<file path="src/rtl/mbist_pkg.sv">
// Shared March C- definitions: controller states and the per-element operation tables.
package mbist_pkg;

    typedef enum logic [2:0] {
        ST_IDLE  = 3'd0,
        ST_M0    = 3'd1,
        ST_M1    = 3'd2,
        ST_M2    = 3'd3,
        ST_M3    = 3'd4,
        ST_M4    = 3'd5,
        ST_M5    = 3'd6,
        ST_DRAIN = 3'd7
    } state_t;

    localparam int N_ELEM      = 6;
    localparam int FAIL_ELEM_W = 3;

    // Tables indexed by element number 0..5; bits 6 and 7 are padding.
    localparam logic [7:0] ELEM_DOWN   = 8'b0001_1000;
    localparam logic [7:0] ELEM_RD     = 8'b0011_1110;
    localparam logic [7:0] ELEM_WR     = 8'b0001_1111;
    localparam logic [7:0] ELEM_RD_EXP = 8'b0001_0100;
    localparam logic [7:0] ELEM_WR_VAL = 8'b0000_1010;

    function automatic logic [FAIL_ELEM_W-1:0] elem_of(state_t s);
        return FAIL_ELEM_W'(s - 3'd1);
    endfunction

endpackage

</file>
<file path="src/rtl/mbist_addr_cnt.sv">
// Up/down address counter with load-to-0, load-to-max, enable and a direction-aware terminal count.
module mbist_addr_cnt #(
    parameter int W = 4
) (
    input  logic         clk_i,
    input  logic         rst_i,
    input  logic         ld_zero_i,
    input  logic         ld_max_i,
    input  logic         en_i,
    input  logic         up_i,
    output logic [W-1:0] cnt_o,
    output logic         tc_o
);

    logic [W-1:0] cnt_q, cnt_d;

    always_comb begin
        cnt_d = cnt_q;
        if (ld_zero_i) begin
            cnt_d = '0;
        end else if (ld_max_i) begin
            cnt_d = '1;
        end else if (en_i) begin
            cnt_d = up_i ? cnt_q + W'(1) : cnt_q - W'(1);
        end
    end

    always_ff @(posedge clk_i) begin
        if (rst_i) begin
            cnt_q <= '0;
        end else begin
            cnt_q <= cnt_d;
        end
    end

    assign cnt_o = cnt_q;
    assign tc_o  = up_i ? (cnt_q == '1) : (cnt_q == '0);

endmodule

</file>
<file path="src/rtl/march_cm_ctrl.sv">
// March C- memory test controller; define MCM_FAIL_LOG_EN to add first-failure address/element capture.
// state | meaning: IDLE wait start | M0..M5 march elements (phase 0 read, 1 write in M1-M4) | DRAIN last compare
module march_cm_ctrl
    import mbist_pkg::*;
#(
    parameter int ADDR_W = 4,
    parameter int DATA_W = 8
) (
    input  logic                   clk,
    input  logic                   rst,
    input  logic                   start,
    output logic [ADDR_W-1:0]      mem_addr,
    output logic                   mem_we,
    output logic                   mem_re,
    output logic [DATA_W-1:0]      mem_wdata,
    input  logic [DATA_W-1:0]      mem_rdata,
    output logic                   busy,
    output logic                   done,
    output logic                   fail
`ifdef MCM_FAIL_LOG_EN
    ,
    output logic [ADDR_W-1:0]      fail_addr,
    output logic [FAIL_ELEM_W-1:0] fail_elem
`endif
);

    state_t state_q, state_d;
    logic phase_q, phase_d;
    logic done_q, done_d;
    logic fail_q;
    logic pend_q, exp_q;
    logic [FAIL_ELEM_W-1:0] elem;
    logic cnt_ld0, cnt_ldmax, cnt_en, cnt_up, cnt_tc;
    logic [ADDR_W-1:0] cnt;
    logic we, re, wval, rd_exp, start_acc, mismatch;

    mbist_addr_cnt #(.W(ADDR_W)) u_addr_cnt (
        .clk_i     (clk),
        .rst_i     (rst),
        .ld_zero_i (cnt_ld0),
        .ld_max_i  (cnt_ldmax),
        .en_i      (cnt_en),
        .up_i      (cnt_up),
        .cnt_o     (cnt),
        .tc_o      (cnt_tc)
    );

    assign elem      = elem_of(state_q);
    assign start_acc = (state_q == ST_IDLE) && start;
    assign mismatch  = pend_q && (mem_rdata != {DATA_W{exp_q}});

    always_comb begin
        state_d   = state_q;
        phase_d   = phase_q;
        done_d    = done_q;
        cnt_ld0   = 1'b0;
        cnt_ldmax = 1'b0;
        cnt_en    = 1'b0;
        cnt_up    = ~ELEM_DOWN[elem];
        we        = 1'b0;
        re        = 1'b0;
        wval      = 1'b0;
        rd_exp    = 1'b0;
        case (state_q)
            ST_IDLE: begin
                if (start) begin
                    state_d = ST_M0;
                    phase_d = 1'b0;
                    done_d  = 1'b0;
                    cnt_ld0 = 1'b1;
                end
            end
            ST_M0, ST_M1, ST_M2, ST_M3, ST_M4, ST_M5: begin
                if (ELEM_RD[elem] && ELEM_WR[elem] && !phase_q) begin
                    re      = 1'b1;
                    rd_exp  = ELEM_RD_EXP[elem];
                    phase_d = 1'b1;
                end else begin
                    phase_d = 1'b0;
                    if (ELEM_WR[elem]) begin
                        we   = 1'b1;
                        wval = ELEM_WR_VAL[elem];
                    end else begin
                        re     = 1'b1;
                        rd_exp = ELEM_RD_EXP[elem];
                    end
                    // Last op at this address: advance, or hand over to the next element.
                    if (!cnt_tc) begin
                        cnt_en = 1'b1;
                    end else if (elem == FAIL_ELEM_W'(N_ELEM - 1)) begin
                        state_d = ST_DRAIN;
                    end else begin
                        state_d = state_t'(state_q + 3'd1);
                        if (ELEM_DOWN[elem + 3'd1]) begin
                            cnt_ldmax = 1'b1;
                        end else begin
                            cnt_ld0 = 1'b1;
                        end
                    end
                end
            end
            ST_DRAIN: begin
                state_d = ST_IDLE;
                done_d  = 1'b1;
            end
            default: begin
                state_d = ST_IDLE;
                phase_d = 1'b0;
            end
        endcase
    end

    always_ff @(posedge clk) begin
        if (rst) begin
            state_q <= ST_IDLE;
            phase_q <= 1'b0;
            done_q  <= 1'b0;
            pend_q  <= 1'b0;
            exp_q   <= 1'b0;
        end else begin
            state_q <= state_d;
            phase_q <= phase_d;
            done_q  <= done_d;
            pend_q  <= re;
            exp_q   <= rd_exp;
        end
    end

`ifdef MCM_FAIL_LOG_EN
    logic [ADDR_W-1:0]      pend_addr_q, fail_addr_q;
    logic [FAIL_ELEM_W-1:0] pend_elem_q, fail_elem_q;

    always_ff @(posedge clk) begin
        if (rst) begin
            fail_q      <= 1'b0;
            pend_addr_q <= '0;
            pend_elem_q <= '0;
            fail_addr_q <= '0;
            fail_elem_q <= '0;
        end else begin
            pend_addr_q <= cnt;
            pend_elem_q <= elem;
            if (start_acc) begin
                fail_q      <= 1'b0;
                fail_addr_q <= '0;
                fail_elem_q <= '0;
            end else if (mismatch && !fail_q) begin
                fail_q      <= 1'b1;
                fail_addr_q <= pend_addr_q;
                fail_elem_q <= pend_elem_q;
            end
        end
    end

    assign fail_addr = fail_addr_q;
    assign fail_elem = fail_elem_q;
`else
    always_ff @(posedge clk) begin
        if (rst) begin
            fail_q <= 1'b0;
        end else if (start_acc) begin
            fail_q <= 1'b0;
        end else if (mismatch) begin
            fail_q <= 1'b1;
        end
    end
`endif

    assign mem_addr  = cnt;
    assign mem_we    = we;
    assign mem_re    = re;
    assign mem_wdata = {DATA_W{wval}};
    assign busy      = (state_q != ST_IDLE);
    assign done      = done_q;
    assign fail      = fail_q;

endmodule

</file>
<file path="config.mk">
export PLATFORM = asap7
export DESIGN_NAME = march_cm_ctrl
export DESIGN_NICKNAME = d
export VERILOG_FILES = /design/src/rtl/mbist_pkg.sv /design/src/rtl/mbist_addr_cnt.sv /design/src/rtl/march_cm_ctrl.sv
export SDC_FILE = /design/constraint.sdc
export NUM_CORES = 1
export LEC_CHECK = 0
export BUFFER_PORTS_ARGS = -buffer_cell BUFx2_ASAP7_75t_R
export CORE_MARGIN = 0.75
export CORE_UTILIZATION = 40
export CORNER = TC
export DETAILED_ROUTE_END_ITERATION = 12
export PLACE_DENSITY_LB_ADDON = 0.05
export SLEW_MARGIN = 20
export SYNTH_ARGS = -nofsm -noshare
export SYNTH_HDL_FRONTEND = slang
export SYNTH_SLANG_ARGS = --single-unit
</file>
<file path="constraint.sdc">
# times in ps, capacitances in fF
create_clock -name clk -period 600 [get_ports clk]
set_input_delay 30 -clock clk [delete_from_list [all_inputs] [get_ports clk]]
set_output_delay 30 -clock clk [all_outputs]
set_load 2 [all_outputs]
</file>
==> out/qor.json, run 1 <==
{
  "sequentialPowerShare_pct": 49.9,
  "cp_data_arrival_time_ps": 373,
  "sw_ratio_pct": 29.8,
  "maxSlewViolCount": 0,
  "drt_pass1_iterations": 2,
  "power.share.combinational_pct": 26.3,
  "critPathRequiredTime_ps": 629,
  "finalWorstSetupSlack_ps": 256,
  "avgRoutedWirePerCell_um": 1.41,
  "setup_violations": 0,
  "path_class": "flop to flop",
  "cts_num_sinks": 12,
  "worst-path-max-fanout": 18,
  "worstSetupEndpointType": "flop",
  "synth.lib_cells_used.distinct": 27,
  "insertedDiodeCount": 0,
  "grt_first_pass_wirelength_um": 428,
  "syn-mean-instance-area_um2": 0.113,
  "rsz_0062_raised_after_global_routing": "no",
  "tritoncts_clock_tree": "built",
  "cts.reportedPaths.clkPinSlew_ps": 22,
  "run_status": "completed",
  "finalNetCount": 153,
  "slew_headroom_pct": 48.7,
  "hold_path.class": "input port to flop",
  "detail_route.drc_violations": 0,
  "p_per_area_nw_per_um2": 3320,
  "filler_cell_count": 179,
  "rows": 21,
  "sequential_fraction_of_the_synthesis_area_pct": 25.4,
  "power.clock.fraction_pct": 23.9,
  "sequential_cell_area_um2": 3.50,
  "multi_input_area_um2": 8.34,
  "syn_area_um2": 13.8,
  "routed_via_density": 5.77,
  "fp.dieW_um": 7.37,
  "ys_ff_latch": 12,
  "bufs_on_longest_clock_path": 2,
  "count_of_endpoints_failing_hold_in_the_final_timing_report": 0,
  "mostFrequentLayoutCell": "BUFx2_ASAP7_75t_R",
  "place_ws_ps": 257,
  "stdcell_count": 181,
  "clock_skew_ps": 2.51,
  "worst_slew_pin_slew_ps": 164,
  "core_um2": 33.1,
  "numPlacedInstances": 177,
  "cap_violations": 0,
  "postSynthCellCount": 122,
  "detailed_place_hpwl_um": 195,
  "worst_skew_pair.late_latency_ps": 41,
  "globalRoute.totalOverflow": 0,
  "postCtsSetupRepairBufs": 0,
  "timing.fmax_mhz": 2910,
  "cts_max_level": 1,
  "netlist_top_cells_area": "DFFHQNx1_ASAP7_75t_R 25%, AND3x1_ASAP7_75t_R 7.6%, AO21x1_ASAP7_75t_R 6.4%",
  "floorplan.initialDensity_pct": 41.6,
  "layout_common_cells": "31 x BUFx2_ASAP7_75t_R, 12 x INVx1_ASAP7_75t_R, 12 x AND3x1_ASAP7_75t_R, 12 x DFFHQNx1_ASAP7_75t_R, 10 x AO21x1_ASAP7_75t_R",
  "totalPowerFinal_uw": 53.6,
  "grt_pass1_vias": 1018,
  "detail-route-antenna-nets": 0,
  "die-area_um2": 54.2,
  "finalCriticalPeriod_ps": 344,
  "floorplan.die.height_um": 7.37,
  "p_int_uw": 37.6,
  "grt_start_max_net_pins": 20,
  "post_route_cells_drive_above_1_share_pct": 41.7,
  "worst_ir_drop_on_vdd_mv": 1.63,
  "routed_wl_um": 255,
  "root_buffer_cell": "BUFx2_ASAP7_75t_R",
  "synth.yosys.warnings": 1,
  "ports_placed_on_the_boundary": 28,
  "yosys.area.top_type_share_pct": 25.4,
  "synth.net_count": 134,
  "place_congestion": 0.463,
  "cts_inserted_buffers": 3,
  "track_usage_pct": 6.36,
  "post-route-period-util_pct": 57.3,
  "synthDominantAreaCellType": "DFFHQNx1_ASAP7_75t_R",
  "areaGrowthSynthToFinish_pct": 17.1,
  "power_switching_uw": 16.0,
  "vias": 1044,
  "critPathLaunchType": "flop",
  "port-buffer-count": 27,
  "power_leakage_uw": 0.0157,
  "setup_tns_ps": 0,
  "first_iteration_detailed_routing_drc_count": 29
}
[logic make-up (layout without fill, tap and decap cells)]
logic type	count (synthesis)	after routing	synth area share [%]
compound gates	28	28	21.6
fa+ha+maj	1	1	1.48
xor+xnor	6	6	7.10
simple gates	45	45	30.4
flops	12	12	25.4
buf+inv	30	47	14.0
[cell type report]
type	instances	area share, %
inverters	16	4.89
repair buffers	28	12.7
multi-input cells	80	51.8
well taps	42	7.60
flip-flops and latches	12	21.7
clock buffers	3	1.36
[registers in the layout (all words and copies together), names as in the netlist]
signal	count
fail	1
pend_q	1
u_addr_cnt.cnt_o	4
done	1
state_q	3
phase_q	1
exp_q	1
[repair_timing]
action	CTS	global route
resized for setup	0	0
endpoints found under the hold margin	0	1
hold buffers	0	1
[power groups by stage]
stage,Sequential (µW),Clock (µW),Combinational [µW]
after floorplan,26.5,0,11.9
final,26.7,12.8,14.1
after CTS,26.7,13.1,14.1
after global routing,26.8,14.1,14.8
after global placement,27.7,0,14.0
after detailed placement,27.7,0,14.0
[layer usage]
| layer | wire length [µm] | track usage, % |
|---|---|---|
| M7 | 0 | 0 |
| M6 | 0 | 0 |
| M5 | 10 | 2.56 |
| M4 | 25 | 2.84 |
| M3 | 116 | 11.9 |
| M2 | 102 | 14.0 |
[cells in the mapped netlist, drive strengths merged]
master and count:
OAI21 2, NAND2 4, BUF 14, INV 16
FA 1, NOR2 4, OR3 6, OA211 3
OA21 8, AOI211 2, AND3 12, OR5 1
AND4 7, AOI21 3, OR2 1, AND2 6
XOR2 1, DFFHQN 12, XNOR2 5, AO21 10
OR4 4
[metrics by stage]
| step | util, % | area (µm²) | hold WS, ps |
|---|---|---|---|
| CTS | 48.5 | 16.0 | 0.424 |
| detailed placement | 47.8 | 15.8 | 47.5 |
| global route | 48.7 | 16.1 | 15.6 |
| global placement | 47.8 | 15.8 | 47.4 |
| floorplan | - | 13.8 | 25.7 |
| finish | 48.7 | 16.1 | 15.7 |
[path summary, 6_finish.rpt]
| kind | from | to | slack (ps) | depth (start not counted) |
|---|---|---|---|---|
| max | state_q[2] | u_addr_cnt.cnt_o[2] | 256 | 7 |
| max reg2reg | state_q[2] | u_addr_cnt.cnt_o[2] | 256 | 7 |
| min reg2reg | fail | fail | 58 | 1 |
| min | rst | fail | 16 | 3 |
[worst max-delay path: stages (launching register included)]
cell and delay (ps):
DFFHQNx1_ASAP7_75t_R 116, INVx2_ASAP7_75t_R 42, AND2x2_ASAP7_75t_R 39, FAx1_ASAP7_75t_R 26
XNOR2x2_ASAP7_75t_R 41, AND3x1_ASAP7_75t_R 17, XNOR2x2_ASAP7_75t_R 28, OA21x2_ASAP7_75t_R 20
Power figures use the tool's default switching activity.
==> inputs of run 2 (changes only) <==
--- a/config.mk
+++ b/config.mk
@@ -5,6 +5,7 @@
 export SDC_FILE = /design/constraint.sdc
 export NUM_CORES = 1
 export LEC_CHECK = 0
+export ABC_AREA = 1
 export BUFFER_PORTS_ARGS = -buffer_cell BUFx2_ASAP7_75t_R
 export CORE_MARGIN = 0.75
 export CORE_UTILIZATION = 40
==> constraint.sdc (replaced) <==
# times in ps, capacitances in fF
create_clock -name clk -period 360 [get_ports clk]
set_input_delay 18 -clock clk [delete_from_list [all_inputs] [get_ports clk]]
set_output_delay 18 -clock clk [all_outputs]
set_load 2 [all_outputs]
==> run 2 against run 1 <==
Area after synthesis is 15% higher. Routed wire length is 7.5% higher. Cell count is 12% higher.
==> out/qor.json, run 2 <==
{
  "cts_max_level": 1,
  "wl_m2_um": 101,
  "synthDominantAreaCellType": "DFFHQNx1_ASAP7_75t_R",
  "setup_violations": 0,
  "p_per_area_nw_per_um2": 12700,
  "rsz_0062_raised_after_global_routing": "no",
  "floorplan.initialDensity_pct": 40.8,
  "post-route-period-util_pct": 82.2,
  "maxSlewViolCount": 0,
  "bufs_on_longest_clock_path": 2,
  "critPathLaunchType": "flop",
  "rows": 23,
  "post_route_cells_drive_above_1_share_pct": 36.5,
  "tritoncts_clock_tree": "built",
  "setup_tns_ps": 0,
  "layout_common_cells": "31 x BUFx2_ASAP7_75t_R, 20 x INVx1_ASAP7_75t_R, 18 x AOI21x1_ASAP7_75t_R",
  "stdcell_area_um2": 18.3,
  "synthMostInstantiatedCell": "INVx1_ASAP7_75t_R",
  "first_iteration_detailed_routing_drc_count": 24,
  "worstHoldStart": "mem_rdata[4]",
  "root_buffer_cell": "BUFx2_ASAP7_75t_R",
  "critPathRequiredTime_ps": 342,
  "power_leakage_uw": 0.0161,
  "grt_pass1_vias": 1145,
  "vias": 1118,
  "count_of_endpoints_failing_hold_in_the_final_timing_report": 0,
  "insertedDiodeCount": 0,
  "cts_inserted_buffers": 3,
  "yosys_most_used_dff": "DFFHQNx1_ASAP7_75t_R",
  "mostFrequentLayoutCell": "BUFx2_ASAP7_75t_R",
  "cts.reportedPaths.clkPinSlew_ps": 25,
  "port-buffer-count": 27,
  "timing.reg2reg.setup_slack_ps": 82,
  "clock_skew_ps": 2.39,
  "synth.yosys.warnings": 1,
  "place_area_um2": 17.9,
  "synthTopCellsByCount": "20 x INVx1_ASAP7_75t_R, 18 x AOI21x1_ASAP7_75t_R, 13 x NAND2x1_ASAP7_75t_R, 12 x DFFHQNx1_ASAP7_75t_R, 9 x NOR2x1_ASAP7_75t_R",
  "fp.dieW_um": 7.80,
  "synth.lib_cells_used.distinct": 29,
  "synth.net_count": 148,
  "worstSetupEndpointType": "output pin",
  "routed-wl-m3_um": 131,
  "globalRoute.totalOverflow": 0,
  "slew_headroom_pct": 67.6,
  "run_status": "completed",
  "routed_wl_um": 274,
  "cap_violations": 0,
  "grt_start_max_net_pins": 9,
  "numPlacedInstances": 197,
  "timing.critical_path.slowest_stage_cell": "DFFHQNx1_ASAP7_75t_R",
  "avgRoutedWirePerCell_um": 1.36,
  "core_um2": 38.9,
  "timing.fmax_mhz": 3380,
  "totalPowerFinal_uw": 232,
  "top_signal_layer_used": "M5",
  "cts_resized": 0,
  "detail-route-antenna-nets": 0,
  "worst_ir_drop_on_vdd_mv": 2.75,
  "holdPathStages": 4,
  "postLayoutCoreUtil_pct": 47.0,
  "holdPathEnd": "fail",
  "path_class": "flop to output pin",
  "source_of_the_worst_register_to_register_timing_path": "state_q[1]",
  "stdcell_count": 202,
  "yosys.area.top_type_share_pct": 22.1,
  "place_congestion": 0.493,
  "sequential_fraction_of_the_synthesis_area_pct": 22.1,
  "detailed_place_hpwl_um": 235,
  "postSynthCellCount": 136,
  "grt_first_pass_wirelength_um": 475,
  "syn-mean-instance-area_um2": 0.117,
  "ys_ff_latch": 12,
  "cts-hold-fix-buffers": 1,
  "syn_area_um2": 15.9,
  "finalNetCount": 169,
  "die-area_um2": 60.8,
  "routed_via_density": 5.53,
  "drt_pass1_iterations": 2,
  "critical_path.reg2reg.endpoint": "u_addr_cnt.cnt_o[0]",
  "finalCriticalPeriod_ps": 296,
  "largest_register_ff_count": 4,
  "postCtsSetupRepairBufs": 0,
  "ports_placed_on_the_boundary": 28,
  "worst-path-max-fanout": 8,
  "floorplan.die.height_um": 7.80,
  "worst_slew_pin_slew_ps": 104,
  "netlist_top_cells_area": "DFFHQNx1_ASAP7_75t_R 22%, AOI21x1_ASAP7_75t_R 13%, NAND2x1_ASAP7_75t_R 7.2%",
  "critical-path-max-stage-delay_ps": 78,
  "m4WireLength_um": 18,
  "worst_r2r_path_depth": 8,
  "crit_path_cell_trace": "BUFx3, XOR2x1, AND3x1, BUFx2",
  "areaGrowthSynthToFinish_pct": 15.2,
  "detail_route.drc_violations": 0,
  "track_usage_pct": 6.23,
  "worst_skew_pair.late_latency_ps": 42,
  "hold_path.class": "input port to flop",
  "cp_data_arrival_time_ps": 278,
  "cts_num_sinks": 12,
  "asyncSetResetFlopFracSynth_pct": 0
}
[run 2: worst max-delay path by stage]
stage	start	endpoint	slack [ps]	cells after the start
after global routing	state_q[1]	mem_wdata[0]	53	4
final	state_q[1]	mem_wdata[0]	64	4
after detailed placement	state_q[1]	u_addr_cnt.cnt_o[0]	82	7
after global placement	state_q[1]	u_addr_cnt.cnt_o[0]	82	7
after floorplan	state_q[1]	u_addr_cnt.cnt_o[2]	118	8
after CTS	state_q[1]	mem_wdata[5]	62	4
[run 2: cells by family (layout without fill, tap and decap cells)]
group,count (synthesis),in the layout,synth area share (%)
flip-flops,12,12,22.1
XOR/XNOR,5,5,5.24
adder cells (fa/ha/maj),2,2,2.11
AND/OR/NAND/NOR,48,48,32.0
AO/OA/AOI/OAI,30,30,21.4
buffers and inverters,39,59,17.2
[run 2: metrics by stage]
step,hold WS [ps],setup WS (ps)
after global routing,2.87,52.8
final,3.41,64.1
after floorplan,12.7,118
after detailed placement,38.4,82.2
after CTS,3.12,62.0
after global placement,37.5,82.4
[run 2: power breakdown]
| group | switching (µW) | leakage, µW | internal [µW] |
|---|---|---|---|
| clock | 14.7 | 0.000341 | 13.6 |
| sequential | 15.8 | 0.00264 | 51.3 |
| combinational | 83.8 | 0.0131 | 52.5 |
[run 2: worst max-delay path, delay by kind of cell, from the launching register on]
kind	cells	cell delay, ps
xor gates and xnor gates	1	34
buffers and inverters	2	73
and+or+nand+nor	1	49
DFF	1	78
[run 2: routing by layer]
metal,track usage [%],vias to the layer above
M5,3.43,0
M1,-,451
M3,11.8,59
M7,0,-
M6,0,0
M2,13.5,581
M4,1.84,27
[run 2: final cells by class]
class                           instances  area (µm²)
Clock buffer                            4       0.335
Sequential cell                        12        3.50
Inverter                               25        1.24
Fill cell                             227        20.6
Multi-Input combinational cell         85        9.64
Tap cell                               46        1.34
Timing Repair Buffer                   30        2.22
